`src/rtl/seq_fsm_pkg.sv`:
```
// Shared encodings for the command sequencer: state codes, command codes,
// error causes and a legality helper for the state register.
package seq_fsm_pkg;

    localparam int STATE_W = 3;
    localparam int CMD_W   = 3;
    localparam int ERR_W   = 2;

    typedef enum logic [STATE_W-1:0] {
        ST_IDLE   = 3'd0,
        ST_RUN    = 3'd1,
        ST_DONE   = 3'd2,
        ST_LOCKED = 3'd3,
        ST_ERROR  = 3'd4
    } state_e;

    typedef enum logic [CMD_W-1:0] {
        CMD_NOP    = 3'd0,
        CMD_START  = 3'd1,
        CMD_STEP   = 3'd2,
        CMD_BACK   = 3'd3,
        CMD_ABORT  = 3'd4,
        CMD_LOCK   = 3'd5,
        CMD_UNLOCK = 3'd6,
        CMD_RSVD   = 3'd7
    } cmd_e;

    typedef enum logic [ERR_W-1:0] {
        ERR_NONE     = 2'd0,
        ERR_TIMEOUT  = 2'd1,
        ERR_ILLEGAL  = 2'd2,
        ERR_RSVD_CMD = 2'd3
    } err_e;

    // Codes 5..7 are not states; seeing one means the register was corrupted.
    function automatic logic is_legal_state(input logic [STATE_W-1:0] s);
        return (s <= ST_ERROR);
    endfunction

endpackage

```
`src/rtl/seq_dwell_timer.sv`:
```
// Dwell timer: counts cycles while enabled and flags expiry on the cycle
// that completes TIMEOUT enabled cycles, so the owner can react on that edge.
module seq_dwell_timer #(
    parameter int TIMEOUT = 255
) (
    input  logic clk,
    input  logic rst,
    input  logic load,
    input  logic enable,
    output logic expire
);

    localparam int CNT_W = (TIMEOUT < 2) ? 1 : $clog2(TIMEOUT + 1);

    logic [CNT_W-1:0] r_count;

    // Count enabled cycles; load restarts from zero, and the count saturates at expiry.
    always_ff @(posedge clk) begin
        if (rst || load) begin
            r_count <= '0;
        end else if (enable && !expire) begin
            r_count <= r_count + CNT_W'(1);
        end
    end

    assign expire = enable && (r_count == CNT_W'(TIMEOUT - 1));

endmodule

```
`src/rtl/seq_fsm.sv`:
```
// Command-driven step sequencer: IDLE/RUN/DONE/LOCKED/ERROR with a step index,
// a RUN dwell timeout and a sticky error state that only reset clears.
module seq_fsm
    import seq_fsm_pkg::*;
#(
    parameter int NUM_STEPS = 4,
    parameter int TIMEOUT   = 255,
    parameter int OUT_W     = 3
) (
    input  logic                         clk,
    input  logic                         rst,
    input  logic [CMD_W-1:0]             cmd,
    input  logic                         cmd_valid,
    output logic                         cmd_ready,
    output logic [OUT_W-1:0]             out,
    output logic [$clog2(NUM_STEPS)-1:0] step_idx,
    output logic                         done,
    output logic                         err,
    output logic [ERR_W-1:0]             err_code
);

    localparam int IDX_W = $clog2(NUM_STEPS);

    logic [STATE_W-1:0] r_state;
    logic [IDX_W-1:0]   r_step;
    logic [ERR_W-1:0]   r_err_code;

    logic [STATE_W-1:0] w_state_next;
    logic [IDX_W-1:0]   w_step_next;
    logic [ERR_W-1:0]   w_err_next;
    logic               w_cmd_act;
    logic               w_illegal;
    logic               w_expire;
    logic               w_timer_load;
    logic               w_timer_en;

    // A real (non-NOP) command was taken this cycle; only these restart the dwell timer.
    assign w_cmd_act = cmd_valid && (r_state != ST_ERROR) && (cmd != CMD_NOP);

    // Corruption check: unencoded state or an index past the last step.
    assign w_illegal = (r_state != ST_ERROR) &&
                       (!is_legal_state(r_state) || (32'(r_step) >= NUM_STEPS));

    // Timer only runs in RUN; it is held cleared elsewhere so RUN entry starts at zero.
    assign w_timer_load = w_cmd_act || (r_state != ST_RUN);
    assign w_timer_en   = (r_state == ST_RUN);

    seq_dwell_timer #(
        .TIMEOUT(TIMEOUT)
    ) u_dwell (
        .clk   (clk),
        .rst   (rst),
        .load  (w_timer_load),
        .enable(w_timer_en),
        .expire(w_expire)
    );

    // State register: reset wins over any command presented in the same cycle.
    always_ff @(posedge clk) begin
        if (rst) begin
            r_state    <= ST_IDLE;
            r_step     <= '0;
            r_err_code <= ERR_NONE;
        end else begin
            r_state    <= w_state_next;
            r_step     <= w_step_next;
            r_err_code <= w_err_next;
        end
    end

    // Next-state logic: corruption, then reserved command, then per-state commands;
    // in RUN an accepted command beats a same-cycle timeout.
    always_comb begin
        w_state_next = r_state;
        w_step_next  = r_step;
        w_err_next   = r_err_code;
        if (w_illegal) begin
            w_state_next = ST_ERROR;
            w_err_next   = ERR_ILLEGAL;
        end else if (w_cmd_act && (cmd == CMD_RSVD)) begin
            w_state_next = ST_ERROR;
            w_err_next   = ERR_RSVD_CMD;
        end else begin
            case (r_state)
                ST_IDLE: begin
                    if (w_cmd_act && (cmd == CMD_START)) begin
                        w_state_next = ST_RUN;
                        w_step_next  = '0;
                    end else if (w_cmd_act && (cmd == CMD_LOCK)) begin
                        w_state_next = ST_LOCKED;
                    end
                end
                ST_RUN: begin
                    if (w_cmd_act && (cmd == CMD_STEP)) begin
                        if (r_step == IDX_W'(NUM_STEPS - 1)) begin
                            w_state_next = ST_DONE;
                        end else begin
                            w_step_next = r_step + IDX_W'(1);
                        end
                    end else if (w_cmd_act && (cmd == CMD_BACK)) begin
                        if (r_step == '0) begin
                            w_state_next = ST_IDLE;
                        end else begin
                            w_step_next = r_step - IDX_W'(1);
                        end
                    end else if (w_cmd_act && (cmd == CMD_ABORT)) begin
                        w_state_next = ST_IDLE;
                        w_step_next  = '0;
                    end else if (!w_cmd_act && w_expire) begin
                        w_state_next = ST_ERROR;
                        w_err_next   = ERR_TIMEOUT;
                    end
                end
                ST_DONE: begin
                    if (w_cmd_act && (cmd == CMD_START)) begin
                        w_state_next = ST_RUN;
                        w_step_next  = '0;
                    end else if (w_cmd_act && (cmd == CMD_LOCK)) begin
                        w_state_next = ST_LOCKED;
                    end else if (w_cmd_act && (cmd == CMD_ABORT)) begin
                        w_state_next = ST_IDLE;
                        w_step_next  = '0;
                    end
                end
                ST_LOCKED: begin
                    if (w_cmd_act && (cmd == CMD_UNLOCK)) begin
                        w_state_next = ST_IDLE;
                        w_step_next  = '0;
                    end
                end
                ST_ERROR: begin
                    w_state_next = ST_ERROR;
                end
                default: begin
                    w_state_next = ST_ERROR;
                    w_err_next   = ERR_ILLEGAL;
                end
            endcase
        end
    end

    // Outputs decode the registered state only, never the incoming command.
    always_comb begin
        out       = OUT_W'(r_state);
        step_idx  = r_step;
        done      = (r_state == ST_DONE);
        err       = (r_state == ST_ERROR);
        err_code  = r_err_code;
        cmd_ready = (r_state != ST_ERROR);
    end

endmodule

```
`config.mk`:
```
export PLATFORM = ihp-sg13g2
export DESIGN_NAME = seq_fsm
export DESIGN_NICKNAME = d
export VERILOG_FILES = /design/src/rtl/seq_fsm_pkg.sv /design/src/rtl/seq_dwell_timer.sv /design/src/rtl/seq_fsm.sv
export SDC_FILE = /design/constraint.sdc
export NUM_CORES = 1
export LEC_CHECK = 0
export BUFFER_PORTS_ARGS = -buffer_cell sg13g2_buf_2
export CAP_MARGIN = 20
export CORE_AREA = 25 25 88 91
export CTS_CLUSTER_SIZE = 6
export DETAILED_ROUTE_END_ITERATION = 6
export DIE_AREA = 0 0 113 116
export PLACE_DENSITY_LB_ADDON = 0.08
export SLEW_MARGIN = 10
export SYNTH_ARGS = -nofsm -noshare
export SYNTH_HDL_FRONTEND = slang
export SYNTH_SLANG_ARGS = --single-unit
```
`constraint.sdc`:
```
create_clock -name clk -period 3.4 [get_ports clk]
set_input_delay 0.17 -clock clk [delete_from_list [all_inputs] [get_ports clk]]
set_output_delay 0.17 -clock clk [all_outputs]
set_load 0.1 [all_outputs]
```
==> results of run 1 <==
==> worst max path at each step <==
stage,startpoint,end,slack [ps],cells past startpoint
final,out[0]$_SDFFE_PP0P_,out[0]$_SDFFE_PP0P_,2040,6
after global routing,out[0]$_SDFFE_PP0P_,u_dwell.r_count[0]$_SDFFE_PP0P_,1900,5
after CTS,out[0]$_SDFFE_PP0P_,out[0]$_SDFFE_PP0P_,2050,6
after detailed placement,cmd[2],out[0]$_SDFFE_PP0P_,1990,8
after global placement,cmd[2],out[1]$_SDFFE_PP0P_,2040,8
after floorplan,out[2]$_SDFFE_PP0P_,err,1400,3
==> cells in the mapped netlist, drive strengths merged <==
master  number  area (µm²)
buf          5        49.0
nand3b       3        38.1
nand2       11        79.8
a21o         1        12.7
nand4        2        21.8
nor3         6        54.4
nor2b        4        36.3
a221oi       1        14.5
xnor2        4        58.1
inv          5        27.2
nand3       10        90.7
tiehi        1        7.26
dfrbpq      15         735
nor4         6        87.1
mux2         2        36.3
and2         6        54.4
xor2         4        58.1
nand2b       6        54.4
a21oi        6        54.4
o21ai        8        72.6
or2          5        45.4
nor2        20         149
a22oi        2        21.7
==> sequential cells by signal, indices dropped and copies added (netlist names) <==
| signal | count |
|---|---|
| u_dwell.r_count | 8 |
| err_code | 2 |
| step_idx | 2 |
| out | 3 |
==> worst max-delay path, stage by stage, from the launching register on <==
cell and delay, ps:
dfrbpq_1 270, nand2b_1 220, nor3_1 120, nand3_1 120
nor2b_1 110, nor4_2 190, mux2_1 200
==> cell families (layout without fill, tap and decap cells) <==
logic type                count (synthesis)  in the layout  synth area share [%]
and+or+nand+nor                          79             79                  38.3
AOI/OAI and AO/OA                        18             18                  9.47
DFF                                      15             15                  39.6
buffers and inverters                    10             31                  4.10
xor gates and xnor gates                  8              8                  6.25
muxes                                     2              2                  1.95
other                                     1             15                 0.391
==> placed cells by master (no fill, tap or decap), drive strengths merged <==
cell type / synthesis / routed
nand4: 2 / 2
nand3b: 3 / 3
nand2: 11 / 11
a22oi: 2 / 2
dfrbpq: 15 / 15
nor2: 20 / 20
a221oi: 1 / 1
nor2b: 4 / 4
xnor2: 4 / 4
xor2: 4 / 4
mux2: 2 / 2
tiehi: 1 / 15
nor4: 6 / 6
nor3: 6 / 6
o21ai: 8 / 8
inv: 5 / 6
and2: 6 / 6
nand3: 10 / 10
or2: 5 / 5
buf: 5 / 25
nand2b: 6 / 6
a21o: 1 / 1
a21oi: 6 / 6
==> area by class of cell <==
type / count / area [µm²]
fill: 223 / 1880
multi-input combinational: 107 / 1040
sequential: 15 / 735
timing repair buffer: 20 / 172
tie: 15 / 109
clock buffer: 5 / 45.4
inverter: 5 / 27.2
clock inverter: 1 / 5.44
==> metrics by stage <==
step | area, µm² | hold WS [ps] | std cells
2_1_floorplan | 1960 | 226 | 147
3_3_place_gp | 2080 | 301 | 162
3_5_place_dp | 2080 | 309 | 162
4_1_cts | 2130 | 166 | 168
5_1_grt | 2130 | 157 | 168
6_report | 2130 | 172 | 168
==> per-layer routing <==
metal	track usage [%]	vias up	share of wire [%]
Metal5	0	-	0
Metal2	10.9	455	52
Metal3	6.10	49	40
Metal1	-	520	-
Metal4	0.563	0	7.4
==> power breakdown <==
group / switching [mW] / internal (mW) / total (mW)
sequential: 0.0104 / 0.260 / 0.270
clock: 0.0400 / 0.0299 / 0.0701
combinational: 0.152 / 0.0652 / 0.217
total: 0.203 / 0.355 / 0.557
==> qor.txt, run 1 <==
Metal3 wire length = 1450 µm
Die width = 113 µm
PnR Total Power = 0.557 mW
Initial antenna violation count = 0
Tap cells = 0
RR Endpoint = out[0]$_SDFFE_PP0P_
Lkg Pwr = 127 nW
Power Density = 261 mW/mm²
Clock root buffer = buf_2
Max-slew violation count = 0
Avg Vias per Cell = 6.10
Fin crit period = 1360 ps
Slew at the pin closest to its max-slew limit = 218 ps
CP Launch Type = flip-flop
Syn Area/Cell = 14.0 µm²
Crit Reg-Reg Startpoint = out[0]$_SDFFE_PP0P_
WP data arrival = 1420 ps
DR vias = 1024
Vias in the first global route = 1047
Nets = 175
Die height = 116 µm
Resized cells post-CTS = 0
Hold Crit Class = in2reg
Seq cells post-synth = 15
Reg2Reg Depth = 6
Crit path max fanout = 8
Setup ws final = 2040 ps
Clock Path Buffers = 2
Core Region = 0.00401 mm²
Port Buf Inserts = 15
I/O pin total = 16
Max Clock Freq = 736 MHz
Final worst-path cycle share = 40.0%
Final setup vio count = 0
GPL Wtd Cong = 0.515
Flop-to-flop setup slack = 2040 ps
Critical Path RT = 3460 ps
Final ANT Viol Nets = 0
Critical path type = reg2reg
Core Util, Final = 53.2%
Hpwl dp = 2820 µm
Max IR drop VDD = 2240 µV
Pre-CTS setup slack = 1990 ps
Global-route wire length before repair = 6160 µm
Insertion delay to the later sink of the worst-skew pair = 180 ps
Share of cells above drive strength 1 = 13.7%
Normalized max-slew margin = 91.3%
Max Cap Violations = 0
N_diodes = 0
Hold_buf cts = 0
Post-CTS Setup Inserts = 0
Setup total negative slack = 0 ps
CP Capture Type = flip-flop
Drt drc = 0
Drt wl/cell = 21.4 µm
Sequential-to-total area share from yosys stat = 39.6%
Mapped Cells = 133
Gr ovfl total = 0
Largest net degree at the start of global routing = 9
CTS sink cnt = 15
Status = finished, final reports clean
Syn. warnings = 1
H-Tree Depth = 2
Die area = 0.0131 mm²
Metal4 WL = 266 µm
Clk_skew = 8.05 ps
Num rows = 17
Initial DRC Count = 124
Fin. Hold Viols = 0
Cts bufs inserted = 5
Max-fanout violation count = 0
Wl on Metal2 = 1870 µm
Routed WL = 3590 µm
Pre-Repair DR Iteration Count = 4
Netlist cell types = 27
Hold Crit Depth = 2
WHS Endpoint = out[2]$_SDFFE_PP0P_
CTS tree = built
Area growth, synth to finish = 14.8%
Reg clk slew, reported paths = 50 ps
Starting density of the core = 46.3%
Hold path startpoint = rst
Post-synthesis cell area = 0.00186 mm²
RSZ-0062 raised after global routing = no
Global Route Usage Sum = 4.25%
(Power assumes the default switching activity.)
==> inputs of run 2 (changes only) <==
clock period = 1.15 ns   (was 3.4 ns; I/O delays follow)
==> run 2 against run 1 <==
  * Total power increased to 3.1 times the previous value
  * Routed wire length decreased by 0.36%
  * Global-route usage is 0.25 points lower
  * Worst hold slack worse by 110 ps
  * Setup slack lost 2000 ps
==> qor.txt, run 2 (synthesis results as in run 1) <==
Status = finished, final reports clean
Initial DRC Count = 131 (+5.6%)
Pre-Repair DR Iteration Count = 4 (unchanged)
Hold Crit Class = in2reg
Gr ovfl total = 0 (unchanged)
Global-route wire length before repair = 5880 µm (-4.6%)
Fillers = 236 (+5.8%)
Drt drc = 0 (unchanged)
Pre-CTS setup slack = 12.2 ps (-1980 ps)
Die width = 113 µm (unchanged)
Clk_skew = 8.33 ps (+0.284 ps)
Hpwl dp = 2880 µm (+1.9%)
Cts bufs inserted = 5 (unchanged)
Routed WL = 3570 µm (-0.36%)
DR vias = 1042 (+1.8%)
Final ANT Viol Nets = 0 (unchanged)
Max Clock Freq = 916 MHz (+24%)
Crit path max fanout = 2 (-6)
Slew at the pin closest to its max-slew limit = 220 ps (+1.86 ps)
Max FFs per register = 8 (unchanged)
Reg clk slew, reported paths = 60 ps (about the same)
Lkg Pwr = 110 nW (-13%)
Power Density = 741 mW/mm² (+180%)
Fin. Hold Viols = 0 (unchanged)
Largest net degree at the start of global routing = 9 (unchanged)
Tap cells = 0 (unchanged)
Most frequent cells in the layout = buf_1, buf_2, nor2_1
Sequential Area = 746 µm² (+1.5%)
CTS sink cnt = 15 (unchanged)
Biggest register = u_dwell.r_count
Critical Path RT = 1220 ps (-2240 ps)
Insertion delay to the later sink of the worst-skew pair = 180 ps (about the same)
Final worst-path cycle share = 94.9% (+55 points)
Final setup vio count = 0 (unchanged)
Die area = 0.0131 mm² (unchanged)
Area growth, synth to finish = 26.8%
Die height = 116 µm (unchanged)
Clock root buffer = buf_2
Max IR drop VDD = 4310 µV (+92%)
CP Capture Type = flip-flop
GPL Wtd Cong = 0.505 (-2.0%)
Drt wl/cell = 18.7 µm (-12%)
RSZ-0062 raised after global routing = yes
Commonest non-fill, non-tap cell in the layout = buf_1
PnR Total Power = 1.74 mW (+210%)
H-Tree Depth = 2 (unchanged)
Max Cap Violations = 0 (unchanged)
Core Region = 0.00401 mm² (unchanged)
CTS tree = built
Critical path type = reg2reg
Share of cells above drive strength 1 = 19.9% (+6.2 points)
Port Buf Inserts = 15 (unchanged)
CP Launch Type = flip-flop
Clock Path Buffers = 2 (unchanged)
Multi-input logic area = 0.00106 mm² (+2.1%)
Setup ws final = 58.2 ps (-1980 ps)
N_diodes = 0 (unchanged)
Global Route Usage Sum = 4.00% (-0.25 points)
Num rows = 17 (unchanged)
Starting density of the core = 46.3% (unchanged)
Normalized max-slew margin = 91.2% (about the same)
WP data arrival = 1160 ps (-260 ps)
Vias in the first global route = 1064 (+1.6%)
Initial antenna violation count = 0 (unchanged)
I/O pin total = 16 (unchanged)
Max-fanout violation count = 0 (unchanged)
Avg Vias per Cell = 5.46 (-10%)
Max-slew violation count = 0 (unchanged)
Fin crit period = 1090 ps (-267 ps)
Nets = 196 (+12%)
==> run 2: cell count changes in the layout (fill, tap and decap cells not counted), moves of 2 or more <==
cell / before / now
buf_2: 20 / 22
dfrbpq_2: 0 / 6
dfrbpq_1: 15 / 9
buf_1: 5 / 25
==> run 2: final cells by class <==
type                       count  area share (%)
clock buffer                   7            2.54
clock inverter                 1           0.231
inverter                       5            1.23
multi-input combinational    107            45.1
sequential                    15            31.7
tie                           15            4.62
timing repair buffer          41            14.6
==> run 2: path summary, 6_finish.rpt <==
check	cells past startpoint	slack (ps)	startpoint	to
setup / recovery	6	60	u_dwell.r_count[6]$_SDFFE_PP0P_	out[0]$_SDFFE_PP0P_
hold / removal	2	60	rst	out[2]$_SDFFE_PP0P_
setup reg to reg	6	60	u_dwell.r_count[6]$_SDFFE_PP0P_	out[0]$_SDFFE_PP0P_
hold reg to reg	2	320	err_code[1]$_SDFFE_PP0P_	err_code[1]$_SDFFE_PP0P_
==> run 2: routing by layer <==
metal | global-route usage, % | share of wire, % | vias to the layer above | wire, µm
Metal2 | 10.8 | 56 | 457 | 1990
Metal1 | - | - | 560 | -
Metal4 | 0 | 3.4 | 0 | 121
Metal3 | 5.71 | 41 | 25 | 1470
Metal5 | 0 | 0 | - | 0
==> run 2: critical path: stages (launching register included) <==
cell and delay, ps:
dfrbpq_1 190, nand4_1 120, nor2_1 100, nand3_1 120
nor2b_1 100, nor4_2 140, mux2_1 200
==> run 2: report_power, final <==
part / internal [mW] / switching (mW)
Clock: 0.108 / 0.128
Sequential: 0.773 / 0.0269
Combinational: 0.245 / 0.463
Total: 1.13 / 0.618
==> run 2: what timing repair did <==
| action | CTS | global route |
|---|---|---|
| setup buffers | 0 | 2 |
| resized for setup | 0 | 3 |
| gates cloned | 0 | 0 |
| hold buffers | 0 | 0 |
| pin swaps | 1 | 2 |
| endpoints found under the setup margin | 2 | 6 |
==> run 2: metrics by stage <==
| stage | util (%) | cells | hold slack [ps] | setup TNS (ps) | cell area, µm² |
|---|---|---|---|---|---|
| floorplan | - | 147 | 113 | -1020 | 2020 |
| global placement | 56.5 | 181 | 254 | 0 | 2270 |
| detailed placement | 56.5 | 181 | 262 | 0 | 2270 |
| CTS | 58.1 | 189 | 62.5 | 0 | 2330 |
| global route | 58.7 | 191 | 53.9 | -70.7 | 2360 |
| finish | 58.7 | 191 | 60.8 | 0 | 2360 |
==> inputs of run 3 (changes only) <==
RECOVER_POWER = 100   (was not set)
==> run 3 against run 2 <==
  * Count of clock-buffer cells in the layout unchanged
  * Clock skew shrank 1.9 ps
  * Highest routed layer unchanged
  * Routed wire length is 0.20% lower
  * Design area is 0.69% lower
  * Critical path type unchanged
  * Fmax is 0.63% higher
==> qor.txt, run 3 (synthesis results as in run 1) <==
Fin. Hold Viols = 0 (unchanged)
Reg2Reg Depth = 6 (unchanged)
Critical path type = reg2reg
Drt drc = 0 (unchanged)
Lkg Pwr = 110 nW (-0.23%)
Area growth, synth to finish = 25.9%
Hold Crit Class = in2reg
Largest net degree at the start of global routing = 9 (unchanged)
CTS sink cnt = 15 (unchanged)
Max FFs per register = 8 (unchanged)
Crit path max fanout = 2 (unchanged)
Biggest register = u_dwell.r_count
Clock Path Buffers = 2 (unchanged)
DR vias = 1050 (+0.77%)
RR Endpoint = out[0]$_SDFFE_PP0P_
Crit Reg-Reg Startpoint = u_dwell.r_count[6]$_SDFFE_PP0P_
Die width = 113 µm (unchanged)
Fillers = 241 (+2.1%)
Nets = 196 (unchanged)
Hold path startpoint = rst
Routed WL = 3570 µm (-0.20%)
I/O pin total = 16 (unchanged)
CP Capture Type = flip-flop
WP data arrival = 1150 ps (about the same)
Normalized max-slew margin = 82.8% (-8.4 points)
Initial DRC Count = 128 (-2.3%)
Core Region = 0.00401 mm² (unchanged)
CTS tree = built
Die area = 0.0131 mm² (unchanged)
Starting density of the core = 46.3% (unchanged)
Fin crit period = 1080 ps (-6.78 ps)
GPL Wtd Cong = 0.505 (unchanged)
Final setup vio count = 0 (unchanged)
Avg Vias per Cell = 5.50 (+0.77%)
Pre-Repair DR Iteration Count = 4 (unchanged)
Core Util, Final = 58.3% (-0.41 points)
Global Route Usage Sum = 4.00% (unchanged)
Gr ovfl total = 0 (unchanged)
PnR Total Power = 1.73 mW (-0.69%)
Power Density = 741 mW/mm² (about the same)
Insertion delay to the later sink of the worst-skew pair = 180 ps (about the same)
Drt wl/cell = 18.7 µm (-0.20%)
Die height = 116 µm (unchanged)
Status = finished, final reports clean
Final worst-path cycle share = 94.3% (-0.59 points)
Slew at the pin closest to its max-slew limit = 431 ps (+211 ps)
Hold Crit Depth = 2 (unchanged)
Clock root buffer = buf_2
Max-fanout violation count = 0 (unchanged)
Share of cells above drive strength 1 = 15.7% (-4.2 points)
Global-route wire length before repair = 5880 µm (unchanged)
Max IR drop VDD = 4310 µV (about the same)
Max Cap Violations = 0 (unchanged)
Hold_buf cts = 0 (unchanged)
Flop-to-flop setup slack = 70 ps (about the same)
Num rows = 17 (unchanged)
Reg clk slew, reported paths = 60 ps (about the same)
Final ANT Viol Nets = 0 (unchanged)
CP Launch Type = flip-flop
Critical Path RT = 1220 ps (about the same)
N_diodes = 0 (unchanged)
Vias in the first global route = 1064 (unchanged)
Initial antenna violation count = 0 (unchanged)
RSZ-0062 raised after global routing = yes
Cts bufs inserted = 5 (unchanged)
H-Tree Depth = 2 (unchanged)
Max Clock Freq = 922 MHz (+0.63%)
WHS Endpoint = out[2]$_SDFFE_PP0P_
Hpwl dp = 2880 µm (unchanged)
Max-slew violation count = 0 (unchanged)
Port Buf Inserts = 15 (unchanged)
Most frequent cells in the layout = buf_1, nor2_1, buf_2, tiehi, nand2_1
Tap cells = 0 (unchanged)
Worst hold margin = 62.5 ps (+1.71 ps)
Clk_skew = 6.48 ps (-1.86 ps)
Commonest non-fill, non-tap cell in the layout = buf_1
[run 3: cell types whose count changed in the layout (fill, tap and decap cells not counted)]
cell and delta:
nand2_2 -1, nand2_1 +1, buf_1 +7, buf_2 -7
[run 3: stage by stage]
stage	cell area, µm²	std cells	setup slack [ps]	setup TNS (ps)
6_report	2340	191	65.0	0
3_3_place_gp	2270	181	33.8	0
3_5_place_dp	2270	181	12.2	0
4_1_cts	2330	189	15.7	0
2_1_floorplan	2020	147	-160	-1020
5_1_grt	2340	191	-20.0	-70.7
[run 3: timing repair]
item / 4_1_cts / 5_1_grt
setup buffers: 0 / 2
pin swaps: 1 / 2
endpoints found under the setup margin: 2 / 6
resized for setup: 0 / 3
[run 3: how the worst max path moves through the flow]
stage | from | endpoint | slack [ps] | cells past startpoint
floorplan | out[1]$_SDFFE_PP0P_ | out[1]$_SDFFE_PP0P_ | -160 | 7
global placement | u_dwell.r_count[6]$_SDFFE_PP0P_ | out[0]$_SDFFE_PP0P_ | 30 | 6
detailed placement | u_dwell.r_count[2]$_SDFFE_PP0P_ | out[0]$_SDFFE_PP0P_ | 10 | 6
CTS | out[1]$_SDFFE_PP0P_ | step_idx[0]$_SDFFE_PP0P_ | 20 | 7
global route | out[1]$_SDFFE_PP0P_ | u_dwell.r_count[7]$_SDFFE_PP0P_ | -20 | 6
finish | u_dwell.r_count[6]$_SDFFE_PP0P_ | out[0]$_SDFFE_PP0P_ | 70 | 6
[run 3: per-layer routing]
metal   part of all wire, %  routed length [µm]  vias to the layer above  track usage, %
Metal1                    -                   -                      560               -
Metal2                   56                1990                      463            10.8
Metal3                   41                1470                       27            5.71
Metal4                  3.2                 114                        0               0
Metal5                    0                   0                        -               0
[run 3: where the power goes]
part	switching [mW]	internal, mW	total (mW)
Sequential	0.0267	0.773	0.800
Clock	0.130	0.108	0.238
Combinational	0.460	0.235	0.695
[run 3: layout make-up]
type	instances	area [µm²]	share of cell area (%)
Inverter	5	29.0	1.24
Multi-Input combinational cell	107	1060	45.2
Clock inverter	1	5.44	0.233
Tie cell	15	109	4.65
Timing Repair Buffer	41	332	14.2
Clock buffer	7	59.9	2.56
Sequential cell	15	746	31.9
[run 3: worst max-delay path, stage by stage, from the launching register on]
cell	delay [ps]
dfrbpq_1	190
nand4_1	120
nor2_1	100
nand3_1	110
nor2b_1	100
nor4_2	140
mux2_1	200
